`config.mk`:
```
export PLATFORM = ihp-sg13g2
export DESIGN_NAME = uart_tx_stimulus
export DESIGN_NICKNAME = d
export VERILOG_FILES = /design/src/rtl/uart_pkg.sv /design/src/rtl/uart_tx_fifo.sv /design/src/rtl/uart_tx_stimulus.sv
export SDC_FILE = /design/constraint.sdc
export NUM_CORES = 1
export LEC_CHECK = 0
export BUFFER_PORTS_ARGS = -buffer_cell sg13g2_buf_2
export CAP_MARGIN = 30
export CORE_ASPECT_RATIO = 1.1
export CORE_MARGIN = 20
export CORE_UTILIZATION = 31
export CTS_BUF_LIST = sg13g2_buf_4 sg13g2_buf_8
export CTS_CLUSTER_DIAMETER = 120
export CTS_CLUSTER_SIZE = 4
export DETAILED_ROUTE_END_ITERATION = 6
export SLEW_MARGIN = 25
export SYNTH_ARGS = -nofsm -noshare
export SYNTH_HDL_FRONTEND = slang
export SYNTH_SLANG_ARGS = --single-unit
```
`constraint.sdc`:
```
create_clock -name CLK -period 3.4 [get_ports CLK]
set_clock_uncertainty 0.2 [all_clocks]
set_input_delay 0 -clock CLK [delete_from_list [all_inputs] [get_ports CLK]]
set_output_delay 0 -clock CLK [all_outputs]
set_load 0.01 [all_outputs]
```
`src/rtl/uart_pkg.sv`:
```
// Shared UART framing constants and transmitter state encoding.
// Frame is 8N1: one start bit, UART_DATA_BITS data bits, UART_STOP_BITS stop bit.
package uart_pkg;

  localparam int UART_DATA_BITS  = 8;
  localparam int UART_STOP_BITS  = 1;
  localparam int UART_FRAME_BITS = 1 + UART_DATA_BITS + UART_STOP_BITS;

  typedef enum logic [1:0] {
    IDLE  = 2'd0,
    START = 2'd1,
    DATA  = 2'd2,
    STOP  = 2'd3
  } uart_state_t;

endpackage

```
`src/rtl/uart_tx_fifo.sv`:
```
// Purpose: synchronous byte FIFO with registered occupancy for the UART transmitter.
// Latency: a pushed byte is visible at head_dat and counted in level after one edge.
// Backpressure: pushes are dropped when level==FIFO_DEPTH before the edge; pops when empty are ignored.
module uart_tx_fifo #(
  parameter int FIFO_DEPTH = 4
) (
  input  logic                          clk,
  input  logic                          reset,
  input  logic                          push,
  input  logic [7:0]                    push_dat,
  input  logic                          pop,
  output logic [7:0]                    head_dat,
  output logic [$clog2(FIFO_DEPTH):0]   level
);

  localparam int AW = $clog2(FIFO_DEPTH);
  localparam logic [AW:0] DEPTH_L = FIFO_DEPTH[AW:0];

  logic [7:0]    mem [FIFO_DEPTH];
  logic [AW-1:0] wr_ptr;
  logic [AW-1:0] rd_ptr;
  logic          do_push;
  logic          do_pop;

  // Full/empty come from the pre-edge level, so a pop never frees room for a same-edge push.
  assign do_push  = push && (level < DEPTH_L);
  assign do_pop   = pop && (level != '0);
  assign head_dat = mem[rd_ptr];

  always_ff @(posedge clk) begin
    if (do_push) begin
      mem[wr_ptr] <= push_dat;
    end
  end

  always_ff @(posedge clk) begin
    if (reset) begin
      wr_ptr <= '0;
      rd_ptr <= '0;
      level  <= '0;
    end else begin
      if (do_push) begin
        wr_ptr <= wr_ptr + 1'b1;
      end
      if (do_pop) begin
        rd_ptr <= rd_ptr + 1'b1;
      end
      case ({do_push, do_pop})
        2'b10:   level <= level + 1'b1;
        2'b01:   level <= level - 1'b1;
        default: level <= level;
      endcase
    end
  end

endmodule

```
`src/rtl/uart_tx_stimulus.sv`:
```
// Purpose: buffered 8N1 UART transmitter driving an MCU RXD pin from a byte valid/ready stream.
// Latency: byte accepted at edge N drives the start bit from edge N+2; frames are 10*CLK_DIV cycles, back to back.
// Backpressure: READY drops when the FIFO holds FIFO_DEPTH bytes; bytes offered while READY is low are ignored.
module uart_tx_stimulus #(
  parameter int CLK_DIV    = 16,
  parameter int FIFO_DEPTH = 4
) (
  input  logic                          CLK,
  input  logic                          RESET,
  input  logic [7:0]                    DATA,
  input  logic                          VALID,
  output logic                          READY,
  output logic                          TXD,
  output logic                          BUSY,
  output logic [$clog2(FIFO_DEPTH):0]   LEVEL
);

  import uart_pkg::*;

  localparam int BW = $clog2(CLK_DIV);
  localparam logic [BW-1:0] BAUD_LAST = BW'(CLK_DIV - 1);
  localparam logic [2:0]    BIT_LAST  = 3'(UART_DATA_BITS - 1);
  localparam logic [$clog2(FIFO_DEPTH):0] DEPTH_L = FIFO_DEPTH[$clog2(FIFO_DEPTH):0];

  uart_state_t   state_q;
  uart_state_t   state_d;
  logic [BW-1:0] baud_q;
  logic [BW-1:0] baud_d;
  logic [2:0]    bit_q;
  logic [2:0]    bit_d;
  logic [7:0]    shift_q;
  logic [7:0]    shift_d;
  logic          txd_d;
  logic          pop;
  logic          push;
  logic [7:0]    head;
  logic          fifo_empty;
  logic          baud_end;

  assign READY      = (LEVEL < DEPTH_L);
  assign push       = VALID && READY && !RESET;
  assign fifo_empty = (LEVEL == '0);
  assign BUSY       = (state_q != IDLE) || !fifo_empty;
  assign baud_end   = (baud_q == BAUD_LAST);

  uart_tx_fifo #(
    .FIFO_DEPTH(FIFO_DEPTH)
  ) u_fifo (
    .clk      (CLK),
    .reset    (RESET),
    .push     (push),
    .push_dat (DATA),
    .pop      (pop),
    .head_dat (head),
    .level    (LEVEL)
  );

  // TXD is registered from the current state, so the line trails the state by one cycle.
  always_comb begin
    state_d = state_q;
    baud_d  = baud_q;
    bit_d   = bit_q;
    shift_d = shift_q;
    pop     = 1'b0;
    txd_d   = 1'b1;
    case (state_q)
      IDLE: begin
        if (!fifo_empty) begin
          pop     = 1'b1;
          shift_d = head;
          baud_d  = '0;
          bit_d   = '0;
          state_d = START;
        end
      end
      START: begin
        txd_d = 1'b0;
        if (baud_end) begin
          baud_d  = '0;
          state_d = uart_pkg::DATA;
        end else begin
          baud_d = baud_q + 1'b1;
        end
      end
      uart_pkg::DATA: begin
        txd_d = shift_q[0];
        if (baud_end) begin
          baud_d  = '0;
          shift_d = {1'b0, shift_q[7:1]};
          if (bit_q == BIT_LAST) begin
            bit_d   = '0;
            state_d = STOP;
          end else begin
            bit_d = bit_q + 1'b1;
          end
        end else begin
          baud_d = baud_q + 1'b1;
        end
      end
      STOP: begin
        if (baud_end) begin
          baud_d = '0;
          if (!fifo_empty) begin
            pop     = 1'b1;
            shift_d = head;
            state_d = START;
          end else begin
            state_d = IDLE;
          end
        end else begin
          baud_d = baud_q + 1'b1;
        end
      end
      default: state_d = IDLE;
    endcase
  end

  always_ff @(posedge CLK) begin
    if (RESET) begin
      state_q <= IDLE;
      baud_q  <= '0;
      bit_q   <= '0;
      shift_q <= '0;
      TXD     <= 1'b1;
    end else begin
      state_q <= state_d;
      baud_q  <= baud_d;
      bit_q   <= bit_d;
      shift_q <= shift_d;
      TXD     <= txd_d;
    end
  end

endmodule
```
Yosys cells after proc, flatten, opt, wreduce, memory -nomap -nowiden
Memory sizes are Yosys's and may differ from the RTL's. A register that Yosys moved wholly into a read port is not among the register bits. Cells that the tools add are included.

Register bits after elaboration: 25. Input port bits: 11. Logic and storage cells: 73. Memories: 1. RAM bits: 32. Output and inout port bits: 6.

Eq/ne operators: 12. Reductions and logical operators: 18. Magnitude comparators: 1. Add/subtract/negate cells: 6. Mux-type cells: 27.

Memories: u_fifo.mem (depth 4, width 8, read ports 1, clocked after Yosys merged registers in 1, wr ports 1, line uart_tx_fifo.sv:19) `logic [7:0] mem [FIFO_DEPTH];`.

Operator list (number): $mux 8 (3); $pmux 8 s3 (1); $mux 2 (7); $pmux 3 s2 (2); $ne 2x2->1 const B (5); $mux 3 (3); $mux 4 (2); $pmux 2 s4 (1); $pmux 4 s2 (1); $add 3x1->3 const B (2); $eq 2x2->1 const B (3); $reduce_and 3->1 (2); $reduce_bool 2->1 (3); $reduce_bool 3->1 (2); $mux 1 (5); $reduce_and 5->1 (1); $add 2x1->2 const B (2); $add 4x1->4 const B (1); $eq 2x1->1 const B (2); $eq 4x4->1 const B (1); $logic_and 1x1->1 (4); $pmux 1 s2 (2); $eq 3x3->1 const B (1); $logic_not 3->1 (1); other kinds (6) (7).

Longest topological paths before layout
Gate-level depths: netlist of run 1.

Depth after elaboration: 7. Depth in mapped cells: 7. Mapped depth without buffers: 5.

Hierarchy
Synthesis of run 1 repeated with hierarchy kept, for this count alone.

Cells, all modules: 245. Area, all modules: 5326.9 sq um.

By module, submodules not included: uart_tx_fifo (times used 1, seq. area each 2008.5 sq um, cells each 127, area an instance 3356.6 sq um); uart_tx_stimulus (times used 1, seq. area each 881.8 sq um, cells each 118, area an instance 1970.3 sq um).

Worst setup path before layout of run 1
Ideal clock, no wire load.

Path type: reg-to-reg. Start: register u_fifo.level[2]. End: memory u_fifo.mem[0][0]. Arrival: 0.995 ns. Data required time: 3.078 ns. Setup slack: 2.083 ns. Cell stages (with the launch flop): 6. Setup time: 0.122 ns. Clock period less this slack: 1.317 ns. Buffers on the path: 2. Cell sequence: dfrbpq_1 > buf_8 > nand2b_1 > buf_4 > nor4_2 > mux2_1.

Longest elaborated chain between the ends: 6.

RTL lines: start: declaration (line uart_tx_fifo.sv:13) `output logic [$clog2(FIFO_DEPTH):0] level`; start signal: assignment (line uart_tx_fifo.sv:49) `2'b10: level <= level + 1'b1;`; start signal: assignment (line uart_tx_fifo.sv:50) `2'b01: level <= level - 1'b1;`; start signal: assignment (line uart_tx_fifo.sv:51) `default: level <= level;`; $lt 3x3->1 * (line uart_tx_fifo.sv:26, uart_tx_stimulus.sv:40); $logic_and 1x1->1 (2 in series) (line uart_tx_stimulus.sv:41) `assign push = VALID && READY && !RESET;`; $logic_and 1x1->1 * (line uart_tx_fifo.sv:26) `assign do_push = push && (level < DEPTH_L);`; $mux 1 * (line uart_tx_fifo.sv:31) `if (do_push) begin`; $mux 1 (not written as such) * (line uart_tx_fifo.sv:32) `mem[wr_ptr] <= push_dat;`; end: declaration (line uart_tx_fifo.sv:19).

Every way passes the cells marked *; elsewhere a longest branch is shown, timed or not.

Worst setup path after layout of run 1
Start: register u_fifo.level[2]. End: memory u_fifo.mem[2][3].

The elaborated chain is that of the path after synthesis.

==> flow_summary.json, run 1 <==
{
  "ys_warn_count": 1,
  "ctsHoldBuffers": 14,
  "nWellTaps": 0,
  "clkTransAtPathRegs_ns": 0.03,
  "drv_fanout": 1,
  "vias_per_cell": 5.64,
  "rows": 35,
  "share_seq_of_total_power_pct": 56.8,
  "rsz0062_at_grt": "no",
  "utilization_pct": 39.0,
  "place_inst": 320,
  "cp-end-kind": "flip-flop",
  "antenna_found_initial": 0,
  "worstPathMaxFanout": 8,
  "status": "finished with violations",
  "stdcell_count": 356,
  "dp_slack_ns": 1.80,
  "drive_gt1_share_pct": 11.0,
  "leakagePower_nw": 659,
  "fin_crit_sh_pct": 55.8,
  "grt.busiest_layer": "Metal2",
  "drv_slew": 0,
  "wire_per_inst_um": 22.2,
  "synthTopCellsByCount": "dfrbpq_1 (59), mux2_1 (33), o21ai_1 (23)",
  "clockBufferDepth": 2,
  "p_int_mw": 1.77,
  "io_buffers": 16,
  "nNetsFinal": 364,
  "syn_to_final_growth_pct": 22.0,
  "die_width_um": 164,
  "max_freq_mhz": 527,
  "critPathRequiredTime_ns": 3.41,
  "yosysTopAreaCell": "dfrbpq_1",
  "power_switching_uw": 448,
  "dr.pass1.iters": 4,
  "relSlewSlack_pct": 75.7,
  "fill_cells": 994,
  "synth_seq_area_share_pct": 55.4,
  "fin_crit_ns": 1.90,
  "cp-start-kind": "flip-flop",
  "maxCapViolations": 0,
  "synth_flop_cell": "dfrbpq_1",
  "drc": 0,
  "synth.top_cells.by_area": "dfrbpq_1 (55%), mux2_1 (11%), mux4_1 (5.8%)",
  "cts_tree": "done",
  "wl_mm": 7.91,
  "initial_core_util_pct": 32.0,
  "powerDensity_nw_per_um2": 349,
  "root_buffer": "buf_4",
  "cts_setup_buffers": 0,
  "metal3_usage_pct": 6.13,
  "metal2_usage_pct": 10.7,
  "hold_viol": 0,
  "gp_congestion": 0.472,
  "grt_pass1_wl_mm": 13.1,
  "peakVddDrop_uv": 4110,
  "top_level_ports": 17,
  "post_cts_resized": 0,
  "sw_frac_of_total_pct": 20.2,
  "h-tree-depth": 4,
  "yosysUniqueCellTypes": 34,
  "ys_ff_latch": 59,
  "cts_buffers": 17,
  "die_h_um": 176,
  "hold_path.class": "in -> reg",
  "vias": 2009,
  "dieArea_um2": 28800,
  "p_clk_share_pct": 25.2,
  "placed_area_um2": 5720,
  "netlist_instances": 251,
  "dpl.hpwl_mm": 5.74,
  "drtIter0Drc": 135,
  "violations": "fanout limit",
  "stdcell_area_um2": 6360,
  "yosysMostFrequentCell": "dfrbpq_1",
  "final_antenna_net_count": 0,
  "synth_top_area_share_pct": 55.4,
  "comb_power_share_pct": 18.0,
  "core-area_um2": 16300,
  "clk_latency_ns": 0.33,
  "layout_setup_ws_ns": 1.50,
  "gr-usage-all-layers_pct": 4.08,
  "grt_max_degree": 17,
  "worst_pin_slew_ns": 0.609,
  "fin_setup_tns_ns": 0,
  "path_class": "reg -> reg",
  "cts_sinks": 59,
  "timing.hold.ws_ns": 0.0494,
  "synthesis.area_um2": 5210,
  "syn-mean-instance-area_um2": 20.8,
  "p_total_mw": 2.22,
  "setup_viol": 0,
  "gr-total-overflow": 0,
  "metal4_usage_pct": 0,
  "diodes": 0,
  "first_global_vias": 2139,
  "arrival_ns": 1.91
}
power groups by stage:
stage | clock [mW] | sequential (mW) | combinational (mW)
4_1_cts | 0.571 | 1.27 | 0.403
3_5_place_dp | 0 | 1.28 | 0.376
2_1_floorplan | 0 | 1.23 | 0.331
5_1_grt | 0.603 | 1.28 | 0.440
6_report | 0.559 | 1.26 | 0.400
3_3_place_gp | 0 | 1.27 | 0.371
critical path, cell delays in order (launching register included):
cell and delay (ns):
dfrbpq_1 0.20, nand2b_1 0.24, nor4_2 0.50, mux2_1 0.26
dlygate4sd3_1 0.38
per-layer routing:
| metal | vias to the layer above | routed length (µm) |
|---|---|---|
| Metal4 | 2 | 100 |
| Metal5 | - | 4 |
| Metal2 | 889 | 4580 |
| Metal3 | 24 | 3220 |
| Metal1 | 1094 | - |
placed cells by master (no fill, tap or decap), types with 3 or more instances in the layout:
cell           netlist  final
nand2_1             14     14
xnor2_1              5      5
buf_1                8      8
mux2_1              33     33
nand3_1              3      3
and2_1              10     10
o21ai_1             23     23
tiehi                1     59
dlygate4sd3_1        0     14
inv_1                9     14
a21oi_1             22     22
nand2b_1             3      3
nand4_1              3      3
dfrbpq_1            59     59
nor2_1              20     20
mux4_1               8      8
buf_8                1     16
buf_2                3     16
a221oi_1             3      3
nor4_2               3      3
area by class of cell:
class	count	area (µm²)	area share [%]
clock buffers	17	392	6.16
flip-flops and latches	59	2890	45.4
inverters	9	49.0	0.770
tie cells	59	428	6.73
multi-input cells	169	2140	33.7
clock inverters	5	27.2	0.428
repair buffers	38	432	6.79
registers in the layout, summed over array words and instances (netlist names), named ones only:
name           cells
u_fifo.level       3
u_fifo.rd_ptr      2
state_q            2
TXD                1
u_fifo.wr_ptr      2
bit_q              3
shift_q            8
baud_q             4
u_fifo.mem        32
cell families (layout without fill, tap and decap cells):
kind of cell	after synthesis	count (layout)	synth area share (%)
compound gates	50	50	9.15
xor+xnor	6	6	1.67
simple gates	72	72	13.0
other cells	1	59	0.139
flops	59	59	55.4
buf+inv	22	69	3.31
mux	41	41	17.3
path summary, 6_finish.rpt:
check	start	to	slack, ns	depth (start not counted)
max	u_fifo.level[2]	u_fifo.mem[2][3]	1.50	4
min	DATA[6]	u_fifo.mem[2][6]	0.05	3
max reg2reg	u_fifo.level[2]	u_fifo.mem[2][3]	1.50	4
min reg2reg	bit_q[0]	bit_q[0]	0.08	2
Power figures use the tool's default switching activity.
==> inputs of run 2 (changes only) <==
==> constraint.sdc (replaced) <==
create_clock -name CLK -period 1.85 [get_ports CLK]
set_clock_uncertainty 0.2 [all_clocks]
set_input_delay 0 -clock CLK [delete_from_list [all_inputs] [get_ports CLK]]
set_output_delay 0 -clock CLK [all_outputs]
set_load 0.01 [all_outputs]
==> flow_summary.json, run 2 (synthesized netlist as in run 1, its figures left out) <==
{
  "cts_sinks": 59,
  "vias_per_cell": 5.63,
  "largest_register_ffs": 32,
  "root_buffer": "buf_4",
  "grt_max_degree": 17,
  "drtIter0Drc": 87,
  "critPathRequiredTime_ns": 1.84,
  "h-tree-depth": 4,
  "clockBufferDepth": 2,
  "dpl.hpwl_mm": 5.63,
  "final_cell_mix": "dfrbpq_1 (59), tiehi (59), mux2_1 (33)",
  "powerDensity_nw_per_um2": 639,
  "dieArea_um2": 28800,
  "path_class": "reg -> reg",
  "rsz0062_at_grt": "no",
  "leakagePower_nw": 662,
  "clk_latency_ns": 0.33,
  "dr.pass1.iters": 4,
  "path_buf_inv": 0,
  "gp_congestion": 0.475,
  "setup_viol": 0,
  "grt_pass1_wl_mm": 12.9,
  "fin_crit_sh_pct": 78.8,
  "cts_setup_buffers": 0,
  "die_width_um": 164,
  "hold_viol": 0,
  "nWellTaps": 0,
  "route.metal3.wl_mm": 3.35,
  "route.metal4.wl_um": 84,
  "die_h_um": 176,
  "first_global_vias": 2105,
  "cp-end-kind": "flip-flop",
  "cp_cell_sequence": "nand4_1 -> nor2_2 -> a21oi_1 -> or2_1 -> o21ai_1",
  "violations": "fanout limit",
  "regMostFlops": "u_fifo.mem",
  "top_level_ports": 17,
  "vias": 2006,
  "fin_crit_ns": 1.46,
  "cp-start-kind": "flip-flop",
  "wl_mm": 7.85,
  "drive_gt1_share_pct": 11.0,
  "worstPathMaxFanout": 8,
  "max_freq_mhz": 686,
  "maxCapViolations": 0,
  "cp_slowest_cell": "nand4_1",
  "hold_path.class": "in -> reg",
  "antenna_found_initial": 0,
  "gr-usage-all-layers_pct": 4.02,
  "fin_setup_tns_ns": 0,
  "reg_top3": "u_fifo.mem x32, shift_q x8, baud_q x4",
  "drv_fanout": 1,
  "initial_core_util_pct": 32.0,
  "syn_to_final_growth_pct": 21.3,
  "diodes": 0,
  "final_antenna_net_count": 0,
  "core-area_um2": 16300,
  "peakVddDrop_uv": 3180,
  "wire_per_inst_um": 22.1,
  "drc": 0,
  "arrival_ns": 1.45,
  "critical_path.top_delay_family": "simple AND/OR/NAND/NOR gates",
  "relSlewSlack_pct": 82.8,
  "timing.hold.ws_ns": 0.0550,
  "clkTransAtPathRegs_ns": 0.03,
  "nNetsFinal": 364,
  "cts_buffers": 17,
  "gr-total-overflow": 0,
  "cts_tree": "done",
  "slowest_delay_ns": 0.33,
  "metal2_length_mm": 4.41,
  "io_buffers": 16,
  "worst_pin_slew_ns": 0.431,
  "status": "finished with violations",
  "rows": 35,
  "drv_slew": 0
}
-- run 2: changes by cell type in the layout (fill, tap and decap cells not counted), sizes merged --
cell / before / now
buf: 41 / 45
dlygate4sd3: 14 / 10
-- run 2: power breakdown --
| part | total, mW | internal, mW | switching, mW |
|---|---|---|---|
| Combinational | 0.705 | 0.422 | 0.283 |
| Clock | 1.02 | 0.658 | 0.361 |
| Sequential | 2.32 | 2.15 | 0.169 |
-- run 2: area by class of cell --
class                      instances  area (µm²)
clock buffer                      17         392
clock inverter                     5        27.2
fill                             992        9990
inverter                           9        49.0
multi-input combinational        169        2140
sequential                        59        2890
tie                               59         428
timing repair buffer              38         396
-- run 2: final timing paths --
| kind | start | to | slack, ns | depth (start not counted) |
|---|---|---|---|---|
| worst min-delay path | DATA[6] | u_fifo.mem[1][6] | 0.06 | 3 |
| worst max-delay path | baud_q[0] | shift_q[5] | 0.39 | 5 |
| worst max register to register | baud_q[0] | shift_q[5] | 0.39 | 5 |
| worst min register to register | bit_q[0] | bit_q[0] | 0.08 | 2 |
-- run 2: what timing repair did --
action / in CTS / in global routing
hold endpoints to repair: 45 / 0
gates resized for setup: 0 / 0
hold buffers: 10 / 0
-- run 2: worst register-to-register path: stages (launching register included) --
cell and delay [ns]:
dfrbpq_1 0.25, nand4_1 0.33, nor2_2 0.15, a21oi_1 0.09, or2_1 0.19, o21ai_1 0.12
-- run 2: layer usage --
layer / share of wire, % / GRT usage, % / up-vias
Metal5: 0.051 / 0 / -
Metal4: 1.1 / 0 / 2
Metal3: 43 / 6.24 / 28
Metal2: 56 / 10.3 / 883
Metal1: - / - / 1093
-- run 2: metrics by stage --
stage / cells / area (µm²) / power [mW] / util, % / worst slack [ns]
after floorplan: 309 / 5640 / 2.86 / - / 0.533
after global placement: 324 / 5740 / 3.02 / 35.2 / 0.448
after detailed placement: 324 / 5740 / 3.03 / 35.2 / 0.442
after CTS: 356 / 6330 / 4.09 / 38.8 / 0.428
after global routing: 356 / 6330 / 4.23 / 38.8 / 0.246
final: 356 / 6330 / 4.04 / 38.8 / 0.391
